[src/rtl/uart_tx_fifo_if.sv]
// Byte-feed handshake into the buffered UART transmitter.
// The producer drives valid/byte; the transmitter answers with ready.
interface uart_tx_fifo_if;
    logic       in_valid;
    logic [7:0] in_byte;
    logic       in_ready;

    modport master (output in_valid, output in_byte, input in_ready);
    modport slave  (input in_valid, input in_byte, output in_ready);
endinterface

[src/rtl/uart_tx_fifo.sv]
// Buffered 8N1 UART transmitter: bytes enter a small FIFO over valid/ready
// and are serialised LSB first onto an idle-high line.
module uart_tx_fifo #(
    parameter int CLKS_PER_BIT = 218,
    parameter int DEPTH        = 4
) (
    input  logic          reset,
    input  logic          clock,
    uart_tx_fifo_if.slave feed,
    output logic          tx,
    output logic          tx_busy
);
    localparam int PW = $clog2(DEPTH);
    localparam int CW = PW + 1;
    localparam logic [7:0]    LAST_TICK  = 8'(CLKS_PER_BIT - 1);
    localparam logic [CW-1:0] FULL_COUNT = CW'(DEPTH);

    typedef enum logic [1:0] {IDLE, START, DATA, STOP} state_t;

    state_t        state;
    logic [7:0]    mem [DEPTH];
    logic [PW-1:0] wr_ptr;
    logic [PW-1:0] rd_ptr;
    logic [CW-1:0] count;
    logic [7:0]    shift;
    logic [7:0]    timer;
    logic [2:0]    bit_index;
    logic          full;
    logic          push;
    logic          pop;
    logic          bit_end;

    // A full FIFO refuses writes even when a pop frees a slot on the same edge.
    assign full          = (count == FULL_COUNT);
    assign feed.in_ready = !full;
    assign push          = feed.in_valid && !full;
    assign bit_end       = (timer == LAST_TICK);
    assign pop           = (count != '0) && ((state == IDLE) || (state == STOP && bit_end));
    assign tx_busy       = (state != IDLE) || (count != '0);

    always_ff @(posedge clock) begin
        if (push) begin
            mem[wr_ptr] <= feed.in_byte;
        end
    end

    always_ff @(posedge clock or posedge reset) begin
        if (reset) begin
            wr_ptr <= '0;
            rd_ptr <= '0;
            count  <= '0;
        end else begin
            if (push) begin
                wr_ptr <= wr_ptr + PW'(1);
            end
            if (pop) begin
                rd_ptr <= rd_ptr + PW'(1);
            end
            if (push && !pop) begin
                count <= count + CW'(1);
            end else if (!push && pop) begin
                count <= count - CW'(1);
            end
        end
    end

    // tx is loaded with the level of the state being entered, so it changes
    // on the same edge as the transition and never glitches.
    always_ff @(posedge clock or posedge reset) begin
        if (reset) begin
            state     <= IDLE;
            tx        <= 1'b1;
            shift     <= '0;
            timer     <= '0;
            bit_index <= '0;
        end else begin
            case (state)
                IDLE: begin
                    timer <= '0;
                    tx    <= 1'b1;
                    if (pop) begin
                        shift <= mem[rd_ptr];
                        state <= START;
                        tx    <= 1'b0;
                    end
                end
                START: begin
                    if (bit_end) begin
                        timer     <= '0;
                        bit_index <= '0;
                        state     <= DATA;
                        tx        <= shift[0];
                    end else begin
                        timer <= timer + 8'd1;
                    end
                end
                DATA: begin
                    if (bit_end) begin
                        timer <= '0;
                        shift <= {1'b0, shift[7:1]};
                        if (bit_index == 3'd7) begin
                            state <= STOP;
                            tx    <= 1'b1;
                        end else begin
                            bit_index <= bit_index + 3'd1;
                            tx        <= shift[1];
                        end
                    end else begin
                        timer <= timer + 8'd1;
                    end
                end
                STOP: begin
                    if (bit_end) begin
                        timer <= '0;
                        if (pop) begin
                            shift <= mem[rd_ptr];
                            state <= START;
                            tx    <= 1'b0;
                        end else begin
                            state <= IDLE;
                            tx    <= 1'b1;
                        end
                    end else begin
                        timer <= timer + 8'd1;
                    end
                end
                default: begin
                    state <= IDLE;
                    tx    <= 1'b1;
                end
            endcase
        end
    end
endmodule

[src/flat_wrapper.sv]
// flat-port wrapper written by rule: the top's interface ports become plain ports
module uart_tx_fifo_flat 
#(
    parameter int CLKS_PER_BIT = 218,
    parameter int DEPTH        = 4
)
  (reset, clock, tx, tx_busy, feed_in_valid, feed_in_byte, feed_in_ready);
  uart_tx_fifo_if feed_i ();
  input  logic reset;
  input  logic clock;
  output logic tx;
  output logic tx_busy;
  input wire logic [$bits(feed_i.in_valid)-1:0] feed_in_valid;
  input wire logic [$bits(feed_i.in_byte)-1:0] feed_in_byte;
  output wire logic [$bits(feed_i.in_ready)-1:0] feed_in_ready;
  assign feed_i.in_valid = feed_in_valid;
  assign feed_i.in_byte = feed_in_byte;
  assign feed_in_ready = feed_i.in_ready;
  uart_tx_fifo #(.CLKS_PER_BIT(CLKS_PER_BIT), .DEPTH(DEPTH)) u_core (.reset(reset), .clock(clock), .feed(feed_i), .tx(tx), .tx_busy(tx_busy));
endmodule
[config.mk]
export PLATFORM = ihp-sg13g2
export DESIGN_NAME = uart_tx_fifo_flat
export DESIGN_NICKNAME = d
export VERILOG_FILES = /design/src/rtl/uart_tx_fifo_if.sv /design/src/rtl/uart_tx_fifo.sv /design/src/flat_wrapper.sv
export SDC_FILE = /design/constraint.sdc
export NUM_CORES = 1
export LEC_CHECK = 0
export BUFFER_PORTS_ARGS = -buffer_cell sg13g2_buf_2
export CAP_MARGIN = 20
export CORE_MARGIN = 25
export CORE_UTILIZATION = 60
export DETAILED_ROUTE_END_ITERATION = 7
export PLACE_DENSITY_LB_ADDON = 0.12
export SLEW_MARGIN = 25
export SYNTH_ARGS = -nofsm -noshare
export SYNTH_HDL_FRONTEND = slang
export SYNTH_SLANG_ARGS = --single-unit
[constraint.sdc]
create_clock -name clock -period 2 [get_ports clock]
set_input_delay 0.2 -clock clock [delete_from_list [all_inputs] [get_ports clock]]
set_output_delay 0.2 -clock clock [all_outputs]
set_load 0.02 [all_outputs]
==> qor.csv, run 1 <==
metric,value,unit
antenna_found_initial,0,
avgSynthCellArea,22.1,µm²
violations,max-fanout violations,
power.total,0.00384,W
cts-resized-gates,0,
status,"finished, violations left",
tightest_slew,0.436,ns
die_y,145,µm
critPathLaunchType,flop,
drive_above_1_share,12.6,%
critPathLaunch,u_core.state[1],
clock-sinks,61,
required,1.80,ns
crit_chain,"buf_1, nor2_1, nand2_1, buf_2",
hold_viol,0,
layout_commonest_cell,dfrbpq_1,
grt-ovfl-total,0,
min_to,u_core.mem[3][4],
grt_pass1_wl,12400,µm
min_period,1.33,ns
synth_seq_cells,61,
dp_hpwl,5610,µm
routed_via_density,6.13,
arrival,1.13,ns
finClkSkew,0.00380,ns
io_buffer_count,13,
num_vias,1894,
ant_nets,0,
routabilityCongestion,0.444,
cpPeakStageDelay,0.23,ns
syn-instance-count,242,
hold_path_depth,2,
layout_common_cells,"61 x dfrbpq_1, 45 x mux2_1, 32 x tiehi",
num_tap_cells,0,
comb_power_share,15.6,%
r2r_slack,0.68,ns
power.share.switching,18.4,%
syn_area,0.00536,mm²
peakVddDrop,0.0142,V
fmax,751,MHz
post_drt_wl_per_cell,24.8,µm
critical_path_class,flop to output port,
cts_tree,built,
end_kind,output port,
yosysWarnings,1,
slew_headroom,82.6,%
clk_pin_slew_worst_paths,0.03,ns
drv_slew,0,
grt_max_degree,17,
dieArea,0.0209,mm²
grt_util_metal4,0,%
hold_buffers,0,
reg2reg_to,u_core.count[0],
clk_path_buf_depth,2,
cts-htree-levels,4,
gr-usage-metal3,7.89,%
post-route-period-util,66.6,%
intPower,0.00313,W
worstPathMaxFanout,6,
diodes,0,
grt.busiest_layer,Metal2,
rows,24,
drv_fanout,1,
r2r_start,u_core.timer[3],
finalSetupViolCount,0,
hold_slack,0.0869,ns
core_area,0.00849,mm²
p_switching,0.000707,W
pwr-share-seq,60.0,%
yosysSeqAreaShare,55.8,%
rsz0062_at_grt,no,
num_io_pins,14,
tns,0,ns
area_growth,14.2,%
crit_slowest_cell,nor2_1,
fin_nets,319,
initialDrtViolationCount,140,
initial_core_util,63.1,%
wirelength,7680,µm
p_per_area,627,mW/mm²
drc_errors,0,
grt_pass1_vias,1993,
worstRegToRegCells,5,
root_buffer,buf_4,
clock_latency,0.33,ns
cts_buffers,17,
grt_use_metal2,14.3,%
first_pass_iters,4,
grt.total_usage,5.35,%
drv_cap,0,
p_leak,186,nW
postCtsSetupBuffers,0,
p_clk_share,24.4,%
die_w,145,µm
hp-start,feed_in_byte[4],
hold_path.class,input port to flop,
yosysUniqueCellTypes,31,
-- state kept, by name (all words and copies together), names as in the netlist --
signal            flops
u_core.bit_index      3
u_core.count          3
u_core.mem           32
u_core.rd_ptr         2
u_core.shift          8
u_core.state          2
u_core.timer          8
u_core.tx             1
u_core.wr_ptr         2
-- cell families (layout without fill, tap and decap cells) --
family,Yosys count,in the layout,synth area share (%)
multiplexers,53,53,20.9
other,1,32,0.135
XOR/XNOR,13,13,3.52
flip-flops,61,61,55.8
buffers and inverters,16,52,2.03
AO/OA/AOI/OAI,30,30,6.06
AND/OR/NAND/NOR,68,68,11.6
-- layer usage --
metal	vias up	wire length, µm
Metal1	1023	-
Metal2	843	4330
Metal3	28	3250
Metal4	0	97
Metal5	-	0
-- metrics by stage --
step	area [µm²]	std cells	util, %	setup WS, ns
CTS	6120	309	72.1	0.651
finish	6120	309	72.1	0.669
floorplan	5580	273	-	0.855
detailed placement	5710	289	67.3	0.714
global route	6120	309	72.1	0.522
global placement	5710	289	67.3	0.726
-- synth_stat cells (all sizes together) --
| library cell | count | area share, % |
|---|---|---|
| a21o | 3 | 0.71 |
| a221oi | 6 | 1.6 |
| nand2b | 2 | 0.34 |
| nand3 | 5 | 0.85 |
| mux4 | 8 | 5.7 |
| and2 | 4 | 0.68 |
| a21oi | 11 | 2.0 |
| tiehi | 1 | 0.14 |
| xnor2 | 8 | 2.2 |
| buf | 6 | 1.0 |
| and4 | 2 | 0.58 |
| a22oi | 2 | 0.40 |
| nand4 | 3 | 0.61 |
| or2 | 3 | 0.51 |
| nor2 | 22 | 3.2 |
| nor3 | 5 | 1.3 |
| o21ai | 8 | 1.4 |
| xor2 | 5 | 1.4 |
| nor2b | 4 | 0.74 |
| inv | 10 | 1.0 |
| mux2 | 45 | 15 |
| and3 | 4 | 0.95 |
| nand2 | 14 | 1.9 |
| dfrbpq | 61 | 56 |
-- power groups by stage --
stage	logic [W]	registers [W]	clock network, W
after global placement	0.000584	0.00231	0
after detailed placement	0.000594	0.00232	0
after floorplan	0.000501	0.00226	0
after CTS	0.000599	0.00231	0.000952
after global routing	0.000657	0.00234	0.00100
final	0.000597	0.00230	0.000938
-- worst max path at each step --
stage               slack (ns)               end  cells after the start
floorplan                 0.85  u_core.mem[3][0]                      6
global placement          0.73  u_core.mem[0][4]                      5
detailed placement        0.71  u_core.mem[0][4]                      5
CTS                       0.65           tx_busy                      4
global route              0.52           tx_busy                      4
finish                    0.67           tx_busy                      4
-- final cells by class --
cell class,count,area (µm²)
Sequential cell,61,2990
Fill cell,374,2370
Multi-Input combinational cell,164,2260
Clock buffer,17,392
Tie cell,32,232
Timing Repair Buffer,22,183
Inverter,10,54.4
Clock inverter,3,16.3
-- critical path, delay by kind of cell (launching register included) --
kind / cells / cell delay [ns]
and+or+nand+nor: 2 / 0.33
buffers and inverters: 2 / 0.26
DFF: 1 / 0.21
No activity file was read; power rests on OpenSTA's default activity.
==> inputs of run 2 (changes only) <==
Settings changed: ABC_AREA from default to 1.
Clock period 2 ns to 1.25 ns, I/O delays scaled along.
==> run 2 against run 1 <==
The run still ends with max-fanout violations unresolved. Via count rose by 22%. Area after synthesis rose by 0.88%. Worst setup slack got worse by 0.53 ns. First-iteration DRC count fell by 33%. Wire length rose by 5.3%. Register-to-register slack got worse by 0.54 ns. Die area rose by 0.58%. Global-route usage rose by 0.31 points. Clock skew barely moved. Design area rose by 1.1%. Utilization rose by 0.42 points. Largest cell class unchanged. Largest power group unchanged. Highest routed layer unchanged.
==> qor.csv, run 2 <==
metric,value,unit,change
peakVddDrop,0.00833,V,-41%
largest_reg_flops,32,,unchanged
status,"finished, violations left",,
num_vias,2309,,+22%
grt_pass1_vias,2433,,+22%
grt-ovfl-total,0,,unchanged
synth-xor-area-share,1.34,%,-2.2 points
synthFlopType,dfrbpq_1,,
finalSetupViolCount,0,,unchanged
power.total,0.00590,W,+54%
cts_buffers,17,,unchanged
initialDrtViolationCount,94,,-33%
worstPathMaxFanout,8,,+2
comb_power_share,14.1,%,-1.5 points
drive_above_1_share,15.0,%,+2.4 points
intPower,0.00468,W,+49%
clock_latency,0.33,ns,about the same
ant_nets,0,,unchanged
gr-usage-metal3,8.87,%,+0.98 points
ys_top_cells_by_count,"61 x dfrbpq_1, 58 x o21ai_1, 55 x nand2_1",,
grt.total_usage,5.67,%,+0.31 points
yosys.area_share.simple,18.7,%,+7.1 points
arrival,1.30,ns,+0.17 ns
grt_pass1_wl,13700,µm,+10%
grt.busiest_layer,Metal2,,
drc_errors,0,,unchanged
synth_largest_area_cell,dfrbpq_1,,
slew_headroom,91.2,%,+8.6 points
root_buffer,buf_4,,
fmax,903,MHz,
layout_setup_ws,0.143,ns,-0.525 ns
critical_path_class,flop to flop,,
cts-resized-gates,0,,unchanged
layout_common_cells,"61 x dfrbpq_1, 58 x o21ai_1, 55 x nand2_1",,
postCtsSetupBuffers,0,,unchanged
critPathLaunchType,flop,,
diodes,0,,unchanged
syn_area,0.00541,mm²,+0.88%
die_w,145,µm,+0.29%
p_per_area,954,mW/mm²,+52%
yosysWarnings,1,,unchanged
io_buffer_count,13,,unchanged
drv_cap,0,,unchanged
syn-instance-count,342,,+41%
violations,max-fanout violations,,
cts-htree-levels,4,,unchanged
first_pass_iters,4,,unchanged
routabilityCongestion,0.442,,-0.43%
die_y,145,µm,+0.29%
routed_via_density,5.51,,-10%
layout_commonest_cell,dfrbpq_1,,
clock-sinks,61,,unchanged
post_drt_wl_per_cell,19.3,µm,-22%
min_period,1.11,ns,
wirelength,8080,µm,+5.3%
cts_tree,built,,
reg.largest.list,"u_core.mem: 32 flops, u_core.shift: 8 flops, u_core.timer: 8 flops",,
tightest_slew,0.222,ns,-0.215 ns
grt_use_metal2,14.3,%,+0.028 points
synth_comb_area_leader,simple AND/OR/NAND/NOR gates,,
tns,0,ns,unchanged
finClkSkew,0.00424,ns,+0.000444 ns
nFillCells,400,,+7.0%
antenna_found_initial,0,,unchanged
place_inst,399,,+38%
fin_nets,429,,+34%
required,1.44,ns,-0.36 ns
clk_pin_slew_worst_paths,0.03,ns,about the same
regMostFlops,u_core.mem,,
hold_buffers,0,,unchanged
clk_path_buf_depth,2,,unchanged
post-route-period-util,88.6,%,
regArea,0.00299,mm²,unchanged
grt_util_metal4,0.128,%,+0.13 points
p_leak,181,nW,-2.6%
hold_viol,0,,unchanged
core_area,0.00853,mm²,+0.51%
synth_seq_cells,61,,unchanged
p_clk_share,25.4,%,+1.0 points
hold_path.class,input port to flop,,
yosysUniqueCellTypes,27,,-13%
pwr-share-seq,60.5,%,+0.5 points
end_kind,flop,,
avgSynthCellArea,15.8,µm²,-29%
p_switching,0.00122,W,+73%
yosysSeqAreaShare,55.3,%,-0.49 points
multi_input_area,0.00194,mm²,-14%
fin_cells,419,,+36%
synth_compound_area_share,15.4,%,+9.4 points
initial_core_util,63.4,%,+0.23 points
synth.top_cells.by_area,"dfrbpq_1 55%, o21ai_1 9.7%, nand2_1 7.4%",,
dp_hpwl,6170,µm,+10%
synth_top_area_share,55.3,%,-0.49 points
num_tap_cells,0,,unchanged
post-place-ws,0.150,ns,-0.564 ns
yosysMostFrequentCell,dfrbpq_1,,
synthMuxAreaShare,0.336,%,-21 points
area_growth,14.5,%,
rows,24,,unchanged
rsz0062_at_grt,no,,
num_io_pins,14,,unchanged
dieArea,0.0210,mm²,+0.58%
drv_fanout,1,,unchanged
drv_slew,0,,unchanged
grt_max_degree,17,,unchanged
power.share.switching,20.7,%,+2.3 points
[run 2: changes by cell type after synthesis, moves of 8 or more]
cell / before / now
nand3_1: 5 / 13
inv_1: 10 / 42
a21oi_1: 10 / 27
nand2_2: 0 / 10
mux2_1: 45 / 1
mux4_1: 8 / 0
o21ai_1: 8 / 58
nand2_1: 14 / 55
[run 2: area by class of cell]
cell class	count	share of cell area, %
sequential	61	48.3
multi-input combinational	217	31.3
clock buffer	17	6.33
timing repair buffer	40	5.42
inverter	49	4.63
tie	32	3.75
clock inverter	3	0.264
[run 2: final timing paths]
path	from	end	slack [ns]	cells after the start
hold / removal	feed_in_byte[2]	u_core.mem[3][2]	0.03	3
max in group asynchronous	reset	u_core.timer[4]	0.85	3
setup reg to reg	u_core.count[0]	u_core.mem[1][6]	0.14	7
setup / recovery	u_core.count[0]	u_core.mem[1][6]	0.14	7
hold reg to reg	u_core.tx	u_core.tx	0.29	2
min in group asynchronous	reset	u_core.state[0]	0.10	2
[run 2: metrics by stage]
stage / cell area, µm² / hold WS, ns / utilization, %
after floorplan: 5630 / 0.267 / -
after global placement: 5780 / 0.278 / 67.7
after detailed placement: 5780 / 0.282 / 67.7
after CTS: 6190 / 0.0196 / 72.5
after global routing: 6190 / 0.0197 / 72.5
final: 6190 / 0.0301 / 72.5
[run 2: per-layer routing]
layer,routed length (µm),up-vias,share of wire [%]
Metal5,0,-,0
Metal4,86,0,1.1
Metal3,3430,18,42
Metal2,4560,1017,56
Metal1,-,1274,-
[run 2: cells by family after synthesis]
kind of cell,Yosys count
simple gates,121
compound gates,90
buf+inv,63
flops,61
xor+xnor,5
mux,1
other cells,1
[run 2: worst max-delay path: stages, from the launching register on]
cell and delay, ns:
dfrbpq_1 0.21, nor2_2 0.07, nand2_2 0.04, nand2_2 0.10
inv_4 0.06, nand3_1 0.20, buf_2 0.18, o21ai_1 0.10
[run 2: power groups by stage]
stage               registers, W  logic [W]  clock network [W]
finish                   0.00357   0.000835            0.00150
global route             0.00361   0.000962            0.00162
CTS                      0.00357   0.000838            0.00152
detailed placement       0.00360   0.000828                  0
global placement         0.00359   0.000799                  0
floorplan                0.00353   0.000701                  0
==> inputs of run 3 (changes only) <==
Settings changed: ABC_AREA 1 to default.
Clock period 1.25 ns to 1.2 ns, I/O delays scaled along.
==> run 3 against run 2 <==
The run still ends with max-fanout violations unresolved. Wire length shrank 3.5%. Global-route usage shrank 0.074 points. Total power grew 9.6%. Sequential share of layout area shrank 1.8 points. Via count shrank 15%. Critical path type unchanged.
==> qor.csv, run 3 (synthesis results as in run 1) <==
metric,value,unit,change
cpPeakStageDelay,0.25,ns,+0.04 ns
diodes,0,,unchanged
critical-path-top-delay-family,simple AND/OR/NAND/NOR gates,,
cp.depth,5,,-2
nFillCells,348,,-13%
fin_nets,342,,-20%
post_drt_wl_per_cell,23.5,µm,+22%
routabilityCongestion,0.443,,+0.18%
status,"finished, violations left",,
power.total,0.00647,W,+9.6%
wirelength,7800,µm,-3.5%
grt.total_usage,5.59,%,-0.074 points
clock_latency,0.33,ns,about the same
hold_path.class,input port to flop,,
drv_slew,0,,unchanged
hold_viol,0,,unchanged
largest_reg_flops,32,,unchanged
die_w,145,µm,-0.29%
finClkSkew,0.00254,ns,-0.00170 ns
drc_errors,0,,unchanged
tightest_slew,0.234,ns,+0.0121 ns
num_io_pins,14,,unchanged
worstPathMaxFanout,8,,unchanged
initial_core_util,63.1,%,-0.23 points
fmax,896,MHz,-0.80%
grt_util_metal4,0,%,-0.13 points
layout_common_cells,"60 x dfrbpq_1, 45 x mux2_1, 32 x tiehi",,
cts_buffers,17,,unchanged
cts-htree-levels,4,,unchanged
area_growth,20.1,%,
cp_num_buf_inv,0,,-2
regMostFlops,u_core.mem,,
fin_cells,332,,-21%
worstRegToRegCells,5,,-2
core_area,0.00849,mm²,-0.51%
layout_commonest_cell,dfrbpq_1,,
rsz0062_at_grt,yes,,
dieArea,0.0209,mm²,-0.57%
route.metal3.wl,3150,µm,-8.2%
critPathLaunch,u_core.count[2],,
p_per_area,1000,mW/mm²,+5.4%
arrival,1.33,ns,+0.03 ns
r2r_start,u_core.count[2],,
num_tap_cells,0,,unchanged
reg2reg_to,u_core.mem[3][4],,
drv_cap,0,,unchanged
initialDrtViolationCount,136,,+45%
crit_chain,"nor2b_1, nand2b_1, nand3_1, or2_2, mux2_1",,
r2r_slack,0.08,ns,-0.06 ns
grt_pass1_wl,13000,µm,-5.3%
clk_pin_slew_worst_paths,0.03,ns,about the same
grt_use_metal2,15.5,%,+1.2 points
die_y,145,µm,-0.29%
routed_via_density,5.93,,+7.6%
grt-ovfl-total,0,,unchanged
metal2Wirelength,4560,µm,about the same
post-route-period-util,93.0,%,+4.4 points
grt.busiest_layer,Metal2,,
place_inst,302,,-24%
drive_above_1_share,15.7,%,+0.63 points
rows,24,,unchanged
clk_path_buf_depth,2,,unchanged
p_leak,176,nW,-2.7%
root_buffer,buf_4,,
critical_path_class,flop to flop,,
io_buffer_count,13,,unchanged
grt_pass1_vias,2051,,-16%
first_pass_iters,4,,unchanged
grt_max_degree,17,,unchanged
num_vias,1969,,-15%
drv_fanout,1,,unchanged
cts_tree,built,,
clock-sinks,61,,unchanged
end_kind,flop,,
peakVddDrop,0.00835,V,+0.31%
ant_nets,0,,unchanged
antenna_found_initial,0,,unchanged
reg.largest.list,"u_core.mem: 32 flops, u_core.shift: 8 flops, u_core.timer: 8 flops",,
min_period,1.12,ns,+0.00889 ns
dp_hpwl,5810,µm,-5.8%
metal4RoutedLength,93,µm,+8.1%
violations,max-fanout violations,,
finalSetupViolCount,0,,unchanged
gr-usage-metal3,7.79,%,-1.1 points
crit_end,u_core.mem[3][4],,
slew_headroom,90.7,%,-0.48 points
crit_slowest_cell,dfrbpq_1,,
required,1.41,ns,-0.03 ns
critPathLaunchType,flop,,
-- run 3: worst min-delay path, cell delays in order --
cell,delay (ns)
buf_2,0.10
nand2_1,0.10
xnor2_1,0.07
-- run 3: layout make-up --
cell class / count / area (µm²) / share of cell area [%]
flip-flops and latches: 61 / 2990 / 46.4
multi-input cells: 164 / 2260 / 35.1
repair buffers: 45 / 492 / 7.64
clock buffers: 17 / 392 / 6.09
tie cells: 32 / 232 / 3.61
inverters: 10 / 54.4 / 0.846
clock inverters: 3 / 16.3 / 0.254
-- run 3: power by group --
part           internal [W]  total, W  switching (W)
Combinational      0.000692   0.00107       0.000376
Clock               0.00101   0.00156       0.000555
Sequential          0.00358   0.00384       0.000259
-- run 3: worst min-delay path by stage --
| stage | from | end | slack (ns) | cells after the start |
|---|---|---|---|---|
| after detailed placement | u_core.shift[0] | u_core.shift[0] | 0.31 | 1 |
| after global placement | u_core.timer[0] | u_core.timer[0] | 0.29 | 1 |
| after floorplan | feed_in_byte[0] | u_core.mem[0][0] | 0.25 | 1 |
| after CTS | feed_in_byte[2] | u_core.mem[0][2] | 0.001 | 2 |
| after global routing | feed_in_valid | u_core.wr_ptr[0] | 0.1 | 3 |
| final | feed_in_valid | u_core.wr_ptr[0] | 0.1 | 3 |
-- run 3: metal layers --
layer / part of all wire (%) / up-vias
Metal3: 40 / 28
Metal1: - / 1076
Metal2: 58 / 865
Metal4: 1.2 / 0
Metal5: 0 / -
-- run 3: what timing repair did --
item,in CTS,in global routing
setup buffers,1,1
pin swaps,1,1
hold buffers,7,1
gates resized for setup,2,4
endpoints found under the setup margin,3,12
endpoints found under the hold margin,14,2
-- run 3: metrics by stage --
step	setup slack, ns	TNS (ns)	hold slack (ns)	util [%]	cell area, µm²
CTS	0.0415	0	0.00127	75.4	6400
global route	-0.000265	-0.000265	0.0986	75.8	6440
detailed placement	0.0254	0	0.308	69.1	5870
finish	0.0842	0	0.0984	75.8	6440
floorplan	0.0549	0	0.249	-	5580
global placement	0.0554	0	0.294	69.1	5870
